**src/rtl/mmio_ctrl_if.sv**
```systemverilog
// Processor data-memory port as seen by the MMIO controller.
// Ports: addr/wdata/we from the processor, rdata/io_sel back to it.
// master = processor side, slave = mmio_ctrl side.
interface mmio_ctrl_if #(
  parameter int DBITS = 16
);
  logic [DBITS-1:0] addr;
  logic [DBITS-1:0] wdata;
  logic             we;
  logic [DBITS-1:0] rdata;
  logic             io_sel;

  modport master (output addr, output wdata, output we, input rdata, input io_sel);
  modport slave  (input addr, input wdata, input we, output rdata, output io_sel);
endinterface

```
**src/rtl/mmio_ctrl.sv**
```systemverilog
// MMIO controller for the 0xFFF0-0xFFFF window: HEX/LEDR/LEDG registers,
// debounced KEY/SW inputs, sticky key-press status, millisecond counter.
// Ports: clk, rst_n (sync, active-low), bus (slave), key_n, sw, hex_out, ledr, ledg.
// Loads are combinational; stores take effect at the clock edge (1-cycle to pins).
module mmio_ctrl #(
  parameter int DBITS       = 16,
  parameter int DEB_CYCLES  = 500000,
  parameter int TICK_CYCLES = 50000
) (
  input  logic        clk,
  input  logic        rst_n,
  mmio_ctrl_if.slave  bus,
  input  logic [3:0]  key_n,
  input  logic [9:0]  sw,
  output logic [15:0] hex_out,
  output logic [9:0]  ledr,
  output logic [7:0]  ledg
);
  localparam int DEB_W  = (DEB_CYCLES  > 2) ? $clog2(DEB_CYCLES)  : 1;
  localparam int TICK_W = (TICK_CYCLES > 2) ? $clog2(TICK_CYCLES) : 1;

  logic [3:0]        key_s1, key_s2, key_samp, key_db, key_db_d;
  logic [9:0]        sw_s1, sw_s2, sw_samp, sw_db;
  logic [3:0]        kstat;
  logic [15:0]       mscnt;
  logic [DEB_W-1:0]  deb_cnt;
  logic [TICK_W-1:0] tick_cnt;

  logic        deb_tick, ms_tick, wr_en;
  logic [2:0]  reg_idx;
  logic [3:0]  key_fall, kstat_clr;
  logic [15:0] rd16;
  logic        unused_addr0;

  assign unused_addr0 = bus.addr[0];

  assign bus.io_sel = (bus.addr[15:4] == 12'hFFF);
  assign wr_en      = bus.io_sel & bus.we;
  assign reg_idx    = bus.addr[3:1];

  assign deb_tick = (deb_cnt  == DEB_W'(DEB_CYCLES - 1));
  assign ms_tick  = (tick_cnt == TICK_W'(TICK_CYCLES - 1));

  // key_db_d lags key_db by one cycle, so the fall is seen in the cycle
  // key_db first reads 0 and kstat shows it on the following cycle.
  assign key_fall  = key_db_d & ~key_db;
  assign kstat_clr = (wr_en && reg_idx == 3'd2) ? bus.wdata[3:0] : 4'h0;

  always_comb begin
    rd16 = 16'h0000;
    case (reg_idx)
      3'd0:    rd16 = {12'h000, key_db};
      3'd1:    rd16 = {6'h00, sw_db};
      3'd2:    rd16 = {12'h000, kstat};
      3'd3:    rd16 = mscnt;
      3'd4:    rd16 = hex_out;
      3'd5:    rd16 = {6'h00, ledr};
      3'd6:    rd16 = {8'h00, ledg};
      default: rd16 = 16'h0000;
    endcase
    if (!bus.io_sel) rd16 = 16'hDEAD;
  end

  assign bus.rdata = DBITS'(rd16);

  always_ff @(posedge clk) begin
    if (!rst_n) begin
      key_s1   <= 4'hF;
      key_s2   <= 4'hF;
      key_samp <= 4'hF;
      key_db   <= 4'hF;
      key_db_d <= 4'hF;
      sw_s1    <= '0;
      sw_s2    <= '0;
      sw_samp  <= '0;
      sw_db    <= '0;
      kstat    <= '0;
      mscnt    <= '0;
      deb_cnt  <= '0;
      tick_cnt <= '0;
      hex_out  <= '0;
      ledr     <= '0;
      ledg     <= '0;
    end else begin
      key_s1   <= key_n;
      key_s2   <= key_s1;
      sw_s1    <= sw;
      sw_s2    <= sw_s1;
      key_db_d <= key_db;

      deb_cnt <= deb_tick ? '0 : deb_cnt + 1'b1;
      if (deb_tick) begin
        key_samp <= key_s2;
        sw_samp  <= sw_s2;
        // Per bit: adopt the synchronized value only if it matched the
        // previous sample, otherwise keep the old stable value.
        key_db <= (~(key_samp ^ key_s2) & key_s2) | ((key_samp ^ key_s2) & key_db);
        sw_db  <= (~(sw_samp ^ sw_s2) & sw_s2) | ((sw_samp ^ sw_s2) & sw_db);
      end

      // A new press wins over a simultaneous clear of the same bit.
      kstat <= (kstat & ~kstat_clr) | key_fall;

      tick_cnt <= ms_tick ? '0 : tick_cnt + 1'b1;
      if (wr_en && reg_idx == 3'd3) mscnt <= bus.wdata[15:0];
      else if (ms_tick)             mscnt <= mscnt + 16'd1;

      if (wr_en) begin
        case (reg_idx)
          3'd4:    hex_out <= bus.wdata[15:0];
          3'd5:    ledr    <= bus.wdata[9:0];
          3'd6:    ledg    <= bus.wdata[7:0];
          default: ;
        endcase
      end
    end
  end
endmodule
```
**src/flat_wrapper.sv**
```systemverilog
// flat-port wrapper written by rule: the top's interface ports become plain ports
module mmio_ctrl_flat 
#(
  parameter int DBITS       = 16,
  parameter int DEB_CYCLES  = 500000,
  parameter int TICK_CYCLES = 50000
)
  (clk, rst_n, key_n, sw, hex_out, ledr, ledg, bus_addr, bus_wdata, bus_we, bus_rdata, bus_io_sel);
  mmio_ctrl_if #(.DBITS(DBITS)) bus_i ();
  input  logic clk;
  input  logic rst_n;
  input  logic [3:0] key_n;
  input  logic [9:0] sw;
  output logic [15:0] hex_out;
  output logic [9:0] ledr;
  output logic [7:0] ledg;
  input wire logic [$bits(bus_i.addr)-1:0] bus_addr;
  input wire logic [$bits(bus_i.wdata)-1:0] bus_wdata;
  input wire logic [$bits(bus_i.we)-1:0] bus_we;
  output wire logic [$bits(bus_i.rdata)-1:0] bus_rdata;
  output wire logic [$bits(bus_i.io_sel)-1:0] bus_io_sel;
  assign bus_i.addr = bus_addr;
  assign bus_i.wdata = bus_wdata;
  assign bus_i.we = bus_we;
  assign bus_rdata = bus_i.rdata;
  assign bus_io_sel = bus_i.io_sel;
  mmio_ctrl #(.DBITS(DBITS), .DEB_CYCLES(DEB_CYCLES), .TICK_CYCLES(TICK_CYCLES)) u_core (.clk(clk), .rst_n(rst_n), .bus(bus_i), .key_n(key_n), .sw(sw), .hex_out(hex_out), .ledr(ledr), .ledg(ledg));
endmodule
```
**config.mk**
```make
export PLATFORM = ihp-sg13g2
export DESIGN_NAME = mmio_ctrl_flat
export DESIGN_NICKNAME = d
export VERILOG_FILES = /design/src/rtl/mmio_ctrl_if.sv /design/src/rtl/mmio_ctrl.sv /design/src/flat_wrapper.sv
export SDC_FILE = /design/constraint.sdc
export NUM_CORES = 1
export LEC_CHECK = 0
export ABC_AREA = 1
export BUFFER_PORTS_ARGS = -buffer_cell sg13g2_buf_1
export CAP_MARGIN = 5
export CORE_MARGIN = 20
export CORE_UTILIZATION = 55
export CTS_BUF_LIST = sg13g2_buf_8 sg13g2_buf_16
export CTS_CLUSTER_DIAMETER = 150
export DETAILED_ROUTE_END_ITERATION = 7
export GPL_TIMING_DRIVEN = 0
export HOLD_SLACK_MARGIN = 0.05
export PLACE_DENSITY = 0.82
export SETUP_SLACK_MARGIN = 0.15
export SLEW_MARGIN = 0
export SYNTH_ARGS = -nofsm -noshare
export SYNTH_HDL_FRONTEND = slang
export SYNTH_SLANG_ARGS = --single-unit
```
**constraint.sdc**
```tcl
create_clock -name clk -period 3.35 [get_ports clk]
set_input_delay 0.5025 -clock clk [delete_from_list [all_inputs] [get_ports clk]]
set_output_delay 0.5025 -clock clk [all_outputs]
set_load 0.02 [all_outputs]
```
==> results of run 1 <==
==> how the worst max path moves through the flow <==
| stage | to | slack (ns) | cells after the start |
|---|---|---|---|
| global route | bus_rdata[13] | 0.99 | 10 |
| floorplan | bus_rdata[2] | 1.45 | 4 |
| finish | bus_rdata[7] | 1.11 | 7 |
| CTS | bus_rdata[7] | 1.11 | 7 |
| global placement | bus_rdata[2] | 1.13 | 6 |
| detailed placement | bus_rdata[7] | 1.11 | 7 |
==> flip-flops by register name, indices dropped and copies added (netlist names) <==
signal / count
u_core.deb_cnt: 19
u_core.hex_out: 16
u_core.key_db: 4
u_core.key_db_d: 4
u_core.key_s1: 4
u_core.key_s2: 4
u_core.key_samp: 4
u_core.kstat: 4
u_core.ledg: 8
u_core.ledr: 10
u_core.mscnt: 16
u_core.sw_db: 10
u_core.sw_s1: 10
u_core.sw_s2: 10
u_core.sw_samp: 10
u_core.tick_cnt: 16
==> power groups by stage <==
stage                     Combinational (mW)  Clock, mW  Sequential, mW
after floorplan                       0.0578          0            2.42
after global placement                0.0918          0            2.43
after detailed placement               0.100          0            2.43
after CTS                              0.101       2.06            2.41
after global routing                   0.120       2.14            2.41
final                                  0.106       2.04            2.41
==> final cells by class <==
type                    instances  area [um^2]
repair buffers                131          951
tie cells                     149         1080
multi-input cells             491         4490
clock inverters                11         59.9
inverters                     134          731
plain buffers                  34          249
fillers                      1017         6070
clock buffers                  49         1500
flip-flops and latches        149         7300
==> cells in the mapped netlist (3+ instances only) <==
cell type  number  area, um^2
inv_1         133         724
xnor2_1         5        72.6
nor3_1         36         327
a21oi_1        85         771
a22oi_1        30         325
nor2b_2         5        63.5
nand4_1        14         152
a221oi_1        5        72.6
and2_1          3        27.2
nand2_1        92         668
nand3_1        13         118
nand2_2         9        98.0
nor2_1         56         406
a21o_1          4        50.8
nor3_2          8         131
nand2b_1       12         109
nor2_2          4        43.5
o21ai_1        94         853
nand3b_1        5        63.5
nor4_1          7        76.2
buf_1          33         240
dfrbpq_1      149        7300
==> kinds of logic (layout without fill, tap and decap cells) <==
logic type	count (synthesis)	count (layout)
other	1	149
flip-flops	149	149
AND/OR/NAND/NOR	267	267
buffers and inverters	168	359
AO/OA/AOI/OAI	218	218
XOR/XNOR	6	6
==> worst max-delay path: cells and delay by family <==
family | cells | cell delay, ns
buf+inv | 4 | 0.57
simple gates | 3 | 0.67
==> per-layer routing <==
layer | vias up | track usage, % | part of all wire, %
Metal4 | 6 | 0.669 | 7.0
Metal2 | 2901 | 25.6 | 51
Metal1 | 3322 | - | -
Metal3 | 279 | 14.9 | 42
Metal5 | - | 0 | 0.12
==> results.toml, run 1 <==
[outcome]
outcome = "complete, but fails checks"
violations = "fanout limit"

[synthesis]
netlist_instances = 809
synth_xor_area_share_pct = 0.682
synth_comb_area_leader = "simple AND/OR/NAND/NOR gates"
netlist_area_mm2 = 0.0128
synth_mux_area_share_pct = 0
ys_seq_area_share_pct = 57.1
synth-compound-area-share_pct = 16.2
syn_area_per_cell_um2 = 15.8
synth_seq_cells = 149
yosys_warnings = 1
yosysUniqueCellTypes = 29
synth-simple-area-share_pct = 18.2
synth_ff_type = "dfrbpq_1"

[worst_hold_path]
hold_class = "reg -> reg"
holdCritStartpoint = "u_core.sw_s1[0]"
min_path_cells = 2
worstHoldEndpoint = "u_core.sw_s2[0]"

[detailed_routing]
ant_nets = 0
firstDrtPassIters = 5
wl_metal2_um = 14000
drt_iter0_drc = 480
via_per_inst = 5.67
route.metal4.wl_um = 1900
num_vias = 6508
drc_errors = 0
wl_metal3_um = 11300
wl_per_cell_um = 23.7
wirelength_um = 27200

[clock_tree]
cts_tree = "built"
cts.path.max_buffers = 3
cts_made_buffers = 49
cts_num_sinks = 149
root_buffer = "buf_8"
clkTransAtPathRegs_ns = 0.03
h-tree-depth = 5
postCtsSetupRepairBufs = 0
cts_resized = 0
clk_latency_ns = 0.37
ctsHoldBuffers = 0

[critical_path]
worstPathArrival_ns = 1.74
cp.required_ns = 2.85
reg2reg_slack_ns = 1.52
cp-start-kind = "input port"
cp_max_fo = 8
critPathLaunch = "bus_addr[11]"
crit_chain = "buf_1 > nand4_1 > nor3_2 > buf_1 > buf_1 > nand4_1 > buf_1"
reg2reg_depth = 15
rr_endpoint = "u_core.deb_cnt[14]"
path_common_cell = "buf_1"
setup.worst_path.end_class = "output port"
timing_worst_setup_path_type = "in -> out"
critPathMaxStageDelay_ns = 0.26
r2r_start = "u_core.deb_cnt[0]"
critical-path-slowest-cell = "nor3_2"

[timing]
post-route-period-util_pct = 67.0
worst_pin_slew_ns = 0.313
fmax_mhz = 446
hold-worst-slack_ns = 0.253
finalHoldViolCount = 0
setup_violations = 0
setup_slack_ns = 1.11
setup_tns_ns = 0
relSlewSlack_pct = 87.5
final.setup_skew_ns = 0.00741
rsz0062_at_grt = "no"
slew_viol_final = 0
drv_fanout = 1
fin_crit_ns = 2.24

[job]
drv_cap = 0

[final_layout]
fin_util_pct = 72.9
layout_commonest_cell = "buf_1"
drive_above_1_share_pct = 6.79
final_cells = 1148
fin_area_mm2 = 0.0164
nets = 1188
syn_to_final_growth_pct = 28.1
final_cell_mix = "buf_1 (164), dfrbpq_1 (149), tiehi (149)"
antennaDiodeCount = 0

[global_routing]
gr-total-overflow = 0
grt_usage_pct = 9.95
grt_first_pass_wirelength_um = 42100
grt_pass1_vias = 6426
antenna_found_initial = 0
grt_max_degree = 17

[floorplanning]
initial_core_util_pct = 56.9
die_w_um = 192
ioPinCount = 100
rows = 39
dieArea_mm2 = 0.0370
die_h_um = 192
tap_cells = 0
core-area_mm2 = 0.0224

[pwr]
finalPower_mw = 4.56
ir_drop_uv = 3550
power_density_mw_per_mm2 = 279
p_int_mw = 3.85
p_leak_nw = 474
power_frac_seq_pct = 52.8
power_frac_comb_pct = 2.3
switching_share_pct = 15.5
p_sw_mw = 0.704
pwr-share-clk_pct = 44.8

[place]
dp_hpwl_um = 20400
placed_cells = 1088
place_congestion = 0.499
pre_cts_ws_ns = 1.11
placed_cell_area_mm2 = 0.0148
port_buffers = 97
Power figures use the tool's default switching activity.
==> inputs of run 2 (changes only) <==
ABC_AREA = 0   (was 1)
PLACE_DENSITY = 0.81   (was 0.82)
clock period = 2.1 ns   (was 3.35 ns; I/O delays follow)
==> results.toml, run 2 <==
[outcome]
outcome = "complete, but fails checks"
violations = "fanout limit"

[final_layout]
ff_latch_area_mm2 = 0.00730
nets = 1105
multi_input_area_mm2 = 0.00559
top_register = "u_core.deb_cnt"
largest_reg_flops = 19
syn_to_final_growth_pct = 26.6
antennaDiodeCount = 0
layout_commonest_cell = "buf_1"
fin_area_mm2 = 0.0171
fin_util_pct = 72.4
final_cells = 1065
final_cell_mix = "buf_1 (155), dfrbpq_1 (149), tiehi (149)"
drive_above_1_share_pct = 9.11
fill_cells = 1023

[timing]
finalHoldViolCount = 0
drv_fanout = 1
fin_crit_ns = 1.88
slew_viol_final = 0
setup_slack_ns = 0.223
setup_violations = 0
setup_tns_ns = 0
rsz0062_at_grt = "no"
hold-worst-slack_ns = 0.0884
post-route-period-util_pct = 89.4
worst_pin_slew_ns = 0.525
fmax_mhz = 533
final.setup_skew_ns = 0.00580
relSlewSlack_pct = 79.0

[place]
pre_cts_ws_ns = 0.126
port_buffers = 95
placed_cells = 1005
place_congestion = 0.538
placed_cell_area_mm2 = 0.0155
dp_hpwl_um = 20700

[synthesis]
synth.top_cell.area_share_pct = 54.0
synthTopCellsByCount = "dfrbpq_1 (149), and2_1 (79), mux2_1 (54)"
synth_seq_cells = 149
yosys_warnings = 1
yosysMostFrequentCell = "dfrbpq_1"
syn_area_per_cell_um2 = 18.6
netlist_area_mm2 = 0.0135
ys_top_cells_by_area = "dfrbpq_1 (54%), mux2_1 (7.2%), and2_1 (5.3%)"
yosys.area.top_type = "dfrbpq_1"
netlist_instances = 726
synth_ff_type = "dfrbpq_1"
ys_seq_area_share_pct = 54.0
yosysUniqueCellTypes = 32

[floorplanning]
die_h_um = 197
die_w_um = 197
rows = 40
tap_cells = 0
initial_core_util_pct = 57.2
core-area_mm2 = 0.0237
ioPinCount = 100
dieArea_mm2 = 0.0387

[clock_tree]
h-tree-depth = 5
root_buffer = "buf_8"
cts_num_sinks = 149
clk_latency_ns = 0.38
clkTransAtPathRegs_ns = 0.03
postCtsSetupRepairBufs = 0
ctsHoldBuffers = 0
cts.path.max_buffers = 3
cts_made_buffers = 49
cts_tree = "built"

[critical_path]
timing_worst_setup_path_type = "in -> out"
worstPathArrival_ns = 1.56
cp_max_fo = 8
setup.worst_path.end_class = "output port"
cp-start-kind = "input port"
cp.required_ns = 1.78

[pwr]
power_density_mw_per_mm2 = 427
ir_drop_uv = 3580
p_leak_nw = 521
finalPower_mw = 7.31

[detailed_routing]
wl_metal2_um = 15000
num_vias = 6067
firstDrtPassIters = 4
drc_errors = 0
wirelength_um = 27300
wl_per_cell_um = 25.7
via_per_inst = 5.70
drt_iter0_drc = 543
top_layer = "Metal5"
ant_nets = 0
wl_metal3_um = 11000
route.metal4.wl_um = 1290

[global_routing]
grt_max_degree = 17
grt_first_pass_wirelength_um = 42500
antenna_found_initial = 0
gr-total-overflow = 0
grt_usage_pct = 9.61
grt_pass1_vias = 6153

[job]
drv_cap = 0

[worst_hold_path]
hold_class = "in -> reg"
run 2: cell types whose count changed in the layout (fill, tap and decap cells not counted), sizes merged, moves of 32 or more:
cell   previous run  this run
nand2           101        30
o21ai            94        35
nand4            14        46
mux2              0        54
inv             145        27
nor3             44         9
and2              3        79
a21oi            85        26
run 2: final cells by class:
type                       instances  area share [%]
clock buffer                      49            8.78
timing repair buffer             131            5.58
multi-input combinational        503            32.7
clock inverter                    11           0.350
inverter                          16           0.519
buffer                            57            3.18
tie                              149            6.31
sequential                       149            42.6
run 2: kinds of logic (layout without fill, tap and decap cells):
group	count (synthesis)	after routing	share of synthesized area [%]
AND/OR/NAND/NOR	308	308	21.9
multiplexers	54	54	7.24
AO/OA/AOI/OAI	92	92	6.88
buffers and inverters	73	264	4.68
flip-flops	149	149	54.0
other	1	149	0.0537
XOR/XNOR	49	49	5.26
run 2: timing repair:
action / CTS / global route
setup endpoints to repair: 1 / 10
pin swaps: 0 / 0
resized for setup: 1 / 3
gates cloned: 0 / 0
run 2: critical path, cell delays in order:
cell and delay [ns]:
buf_2 0.09, nor2b_1 0.11, buf_2 0.09, buf_2 0.13
and2_1 0.14, buf_1 0.11, buf_2 0.16, a21oi_1 0.10
a21oi_1 0.15, buf_1 0.17
run 2: worst paths after layout:
path,start,end,slack (ns),cells past startpoint
worst min register to register,u_core.sw_s1[6],u_core.sw_s2[6],0.26,1
worst min-delay path,sw[3],u_core.sw_s1[3],0.09,2
worst max register to register,u_core.deb_cnt[14],u_core.sw_db[7],0.39,11
worst max-delay path,bus_addr[2],bus_rdata[1],0.22,10
run 2: routing by layer:
metal   GRT usage, %  up-vias
Metal4         0.583        7
Metal1             -     3178
Metal5             0        -
Metal2          25.5     2677
Metal3          13.8      205
run 2: where the power goes:
| part | switching (mW) | total [mW] | internal, mW |
|---|---|---|---|
| logic | 0.124 | 0.181 | 0.0568 |
| clock network | 1.01 | 3.29 | 2.27 |
| registers | 0.0125 | 3.85 | 3.83 |
| total | 1.15 | 7.31 | 6.16 |
==> inputs of run 3 (changes only) <==
ABC_AREA = 1   (was 0)
PLACE_DENSITY = 0.82   (was 0.81)
==> results.toml, run 3 (synthesis results as in run 1) <==
[timing]
setup_slack_ns = 0.215
fmax_mhz = 531
setup_tns_ns = 0
setup_violations = 0
rsz0062_at_grt = "no"
hold-worst-slack_ns = 0.0911
relSlewSlack_pct = 87.6
final.setup_skew_ns = 0.00692
slew_viol_final = 0
fin_crit_ns = 1.88
finalHoldViolCount = 0
worst_pin_slew_ns = 0.312
drv_fanout = 1
post-route-period-util_pct = 89.8

[detailed_routing]
wl_per_cell_um = 23.7
drt_iter0_drc = 491
firstDrtPassIters = 4
ant_nets = 0
num_vias = 6517
drc_errors = 0
via_per_inst = 5.68
wirelength_um = 27200

[final_layout]
final_cell_mix = "buf_1 (161), dfrbpq_1 (149), tiehi (149)"
syn_to_final_growth_pct = 28.2
top_register = "u_core.deb_cnt"
drive_above_1_share_pct = 7.14
nets = 1188
largest_reg_flops = 19
layout_commonest_cell = "buf_1"
fill_cells = 1014
antennaDiodeCount = 0
fin_area_mm2 = 0.0164

[critical_path]
reg2reg_slack_ns = 0.37
worstPathArrival_ns = 1.57
timing_worst_setup_path_type = "in -> out"
rr_endpoint = "u_core.deb_cnt[8]"
reg2reg_depth = 15
cp_max_fo = 8
cp.required_ns = 1.78
r2r_start = "u_core.deb_cnt[0]"
setup.worst_path.end_class = "output port"
cp-start-kind = "input port"

[place]
placed_cell_area_mm2 = 0.0148
pre_cts_ws_ns = 0.0828
port_buffers = 97
place_congestion = 0.499
dp_hpwl_um = 20400

[outcome]
violations = "fanout limit"
outcome = "complete, but fails checks"

[clock_tree]
cts.path.max_buffers = 3
ctsHoldBuffers = 0
cts_tree = "built"
clkTransAtPathRegs_ns = 0.02
cts_made_buffers = 49
root_buffer = "buf_8"
cts_num_sinks = 149
h-tree-depth = 5
clk_latency_ns = 0.37

[worst_hold_path]
hold_class = "in -> reg"
holdCritStartpoint = "sw[6]"
min_path_cells = 3
worstHoldEndpoint = "u_core.sw_s1[6]"

[pwr]
ir_drop_uv = 5650
power_density_mw_per_mm2 = 444
finalPower_mw = 7.27
p_leak_nw = 474

[global_routing]
gr-total-overflow = 0
antenna_found_initial = 0
grt_first_pass_wirelength_um = 42100
grt_pass1_vias = 6426
grt_max_degree = 17
grt_usage_pct = 9.95

[floorplanning]
dieArea_mm2 = 0.0370
core-area_mm2 = 0.0224
rows = 39
die_h_um = 192
initial_core_util_pct = 56.9
ioPinCount = 100
tap_cells = 0
die_w_um = 192

[job]
drv_cap = 0
[run 3: cell types whose count changed in the layout (fill, tap and decap cells not counted), moves of 19 or more]
cell	delta
inv_1	+117
and2_1	-76
nand2_1	+62
a21oi_1	+59
o21ai_1	+59
mux2_1	-54
nand4_1	-32
nor3_1	+28
nand3_1	-25
xor2_1	-24
buf_2	-20
xnor2_1	-19
[run 3: stage by stage]
| stage | utilization, % | cells |
|---|---|---|
| global placement | 64.9 | 1054 |
| CTS | 72.9 | 1148 |
| detailed placement | 66.0 | 1088 |
| global route | 73.0 | 1148 |
| floorplan | - | 957 |
| finish | 73.0 | 1148 |
[run 3: layout make-up]
| class | instances | area, um^2 | area share, % |
|---|---|---|---|
| Inverter | 134 | 733 | 4.48 |
| Tie cell | 149 | 1080 | 6.61 |
| Sequential cell | 149 | 7300 | 44.6 |
| Timing Repair Buffer | 131 | 956 | 5.84 |
| Multi-Input combinational cell | 491 | 4490 | 27.4 |
| Buffer | 34 | 249 | 1.52 |
| Clock inverter | 11 | 59.9 | 0.366 |
| Clock buffer | 49 | 1500 | 9.19 |
[run 3: worst max path at each step]
stage / startpoint / endpoint / slack (ns) / depth (start not counted)
detailed placement: bus_addr[11] / u_core.mscnt[11] / 0.08 / 12
finish: bus_addr[11] / bus_rdata[7] / 0.22 / 7
CTS: bus_addr[11] / bus_rdata[7] / 0.23 / 7
global route: bus_addr[1] / bus_rdata[1] / 0.15 / 9
global placement: bus_addr[11] / u_core.hex_out[13] / 0.22 / 8
floorplan: bus_addr[11] / bus_rdata[2] / 0.57 / 4
[run 3: power by group]
group	switching, mW	internal, mW
Clock	0.986	2.27
Sequential	0.0109	3.83
Combinational	0.124	0.0454
Total	1.12	6.15
[run 3: critical path: stages]
cell	delay, ns
buf_1	0.05
nand4_1	0.25
nor3_2	0.26
buf_1	0.18
buf_1	0.20
nand4_1	0.16
buf_1	0.15
[run 3: layer usage]
metal	vias to the layer above	track usage [%]	wire, um	share of wire, %
Metal1	3329	-	-	-
Metal3	288	14.9	11300	42
Metal5	-	0	0	0
Metal4	0	0.669	1940	7.1
Metal2	2900	25.6	13900	51
[run 3: what timing repair did]
| action | CTS | global route |
|---|---|---|
| setup endpoints to repair | 0 | 14 |
| setup buffers | 0 | 0 |
| resized for setup | 0 | 4 |
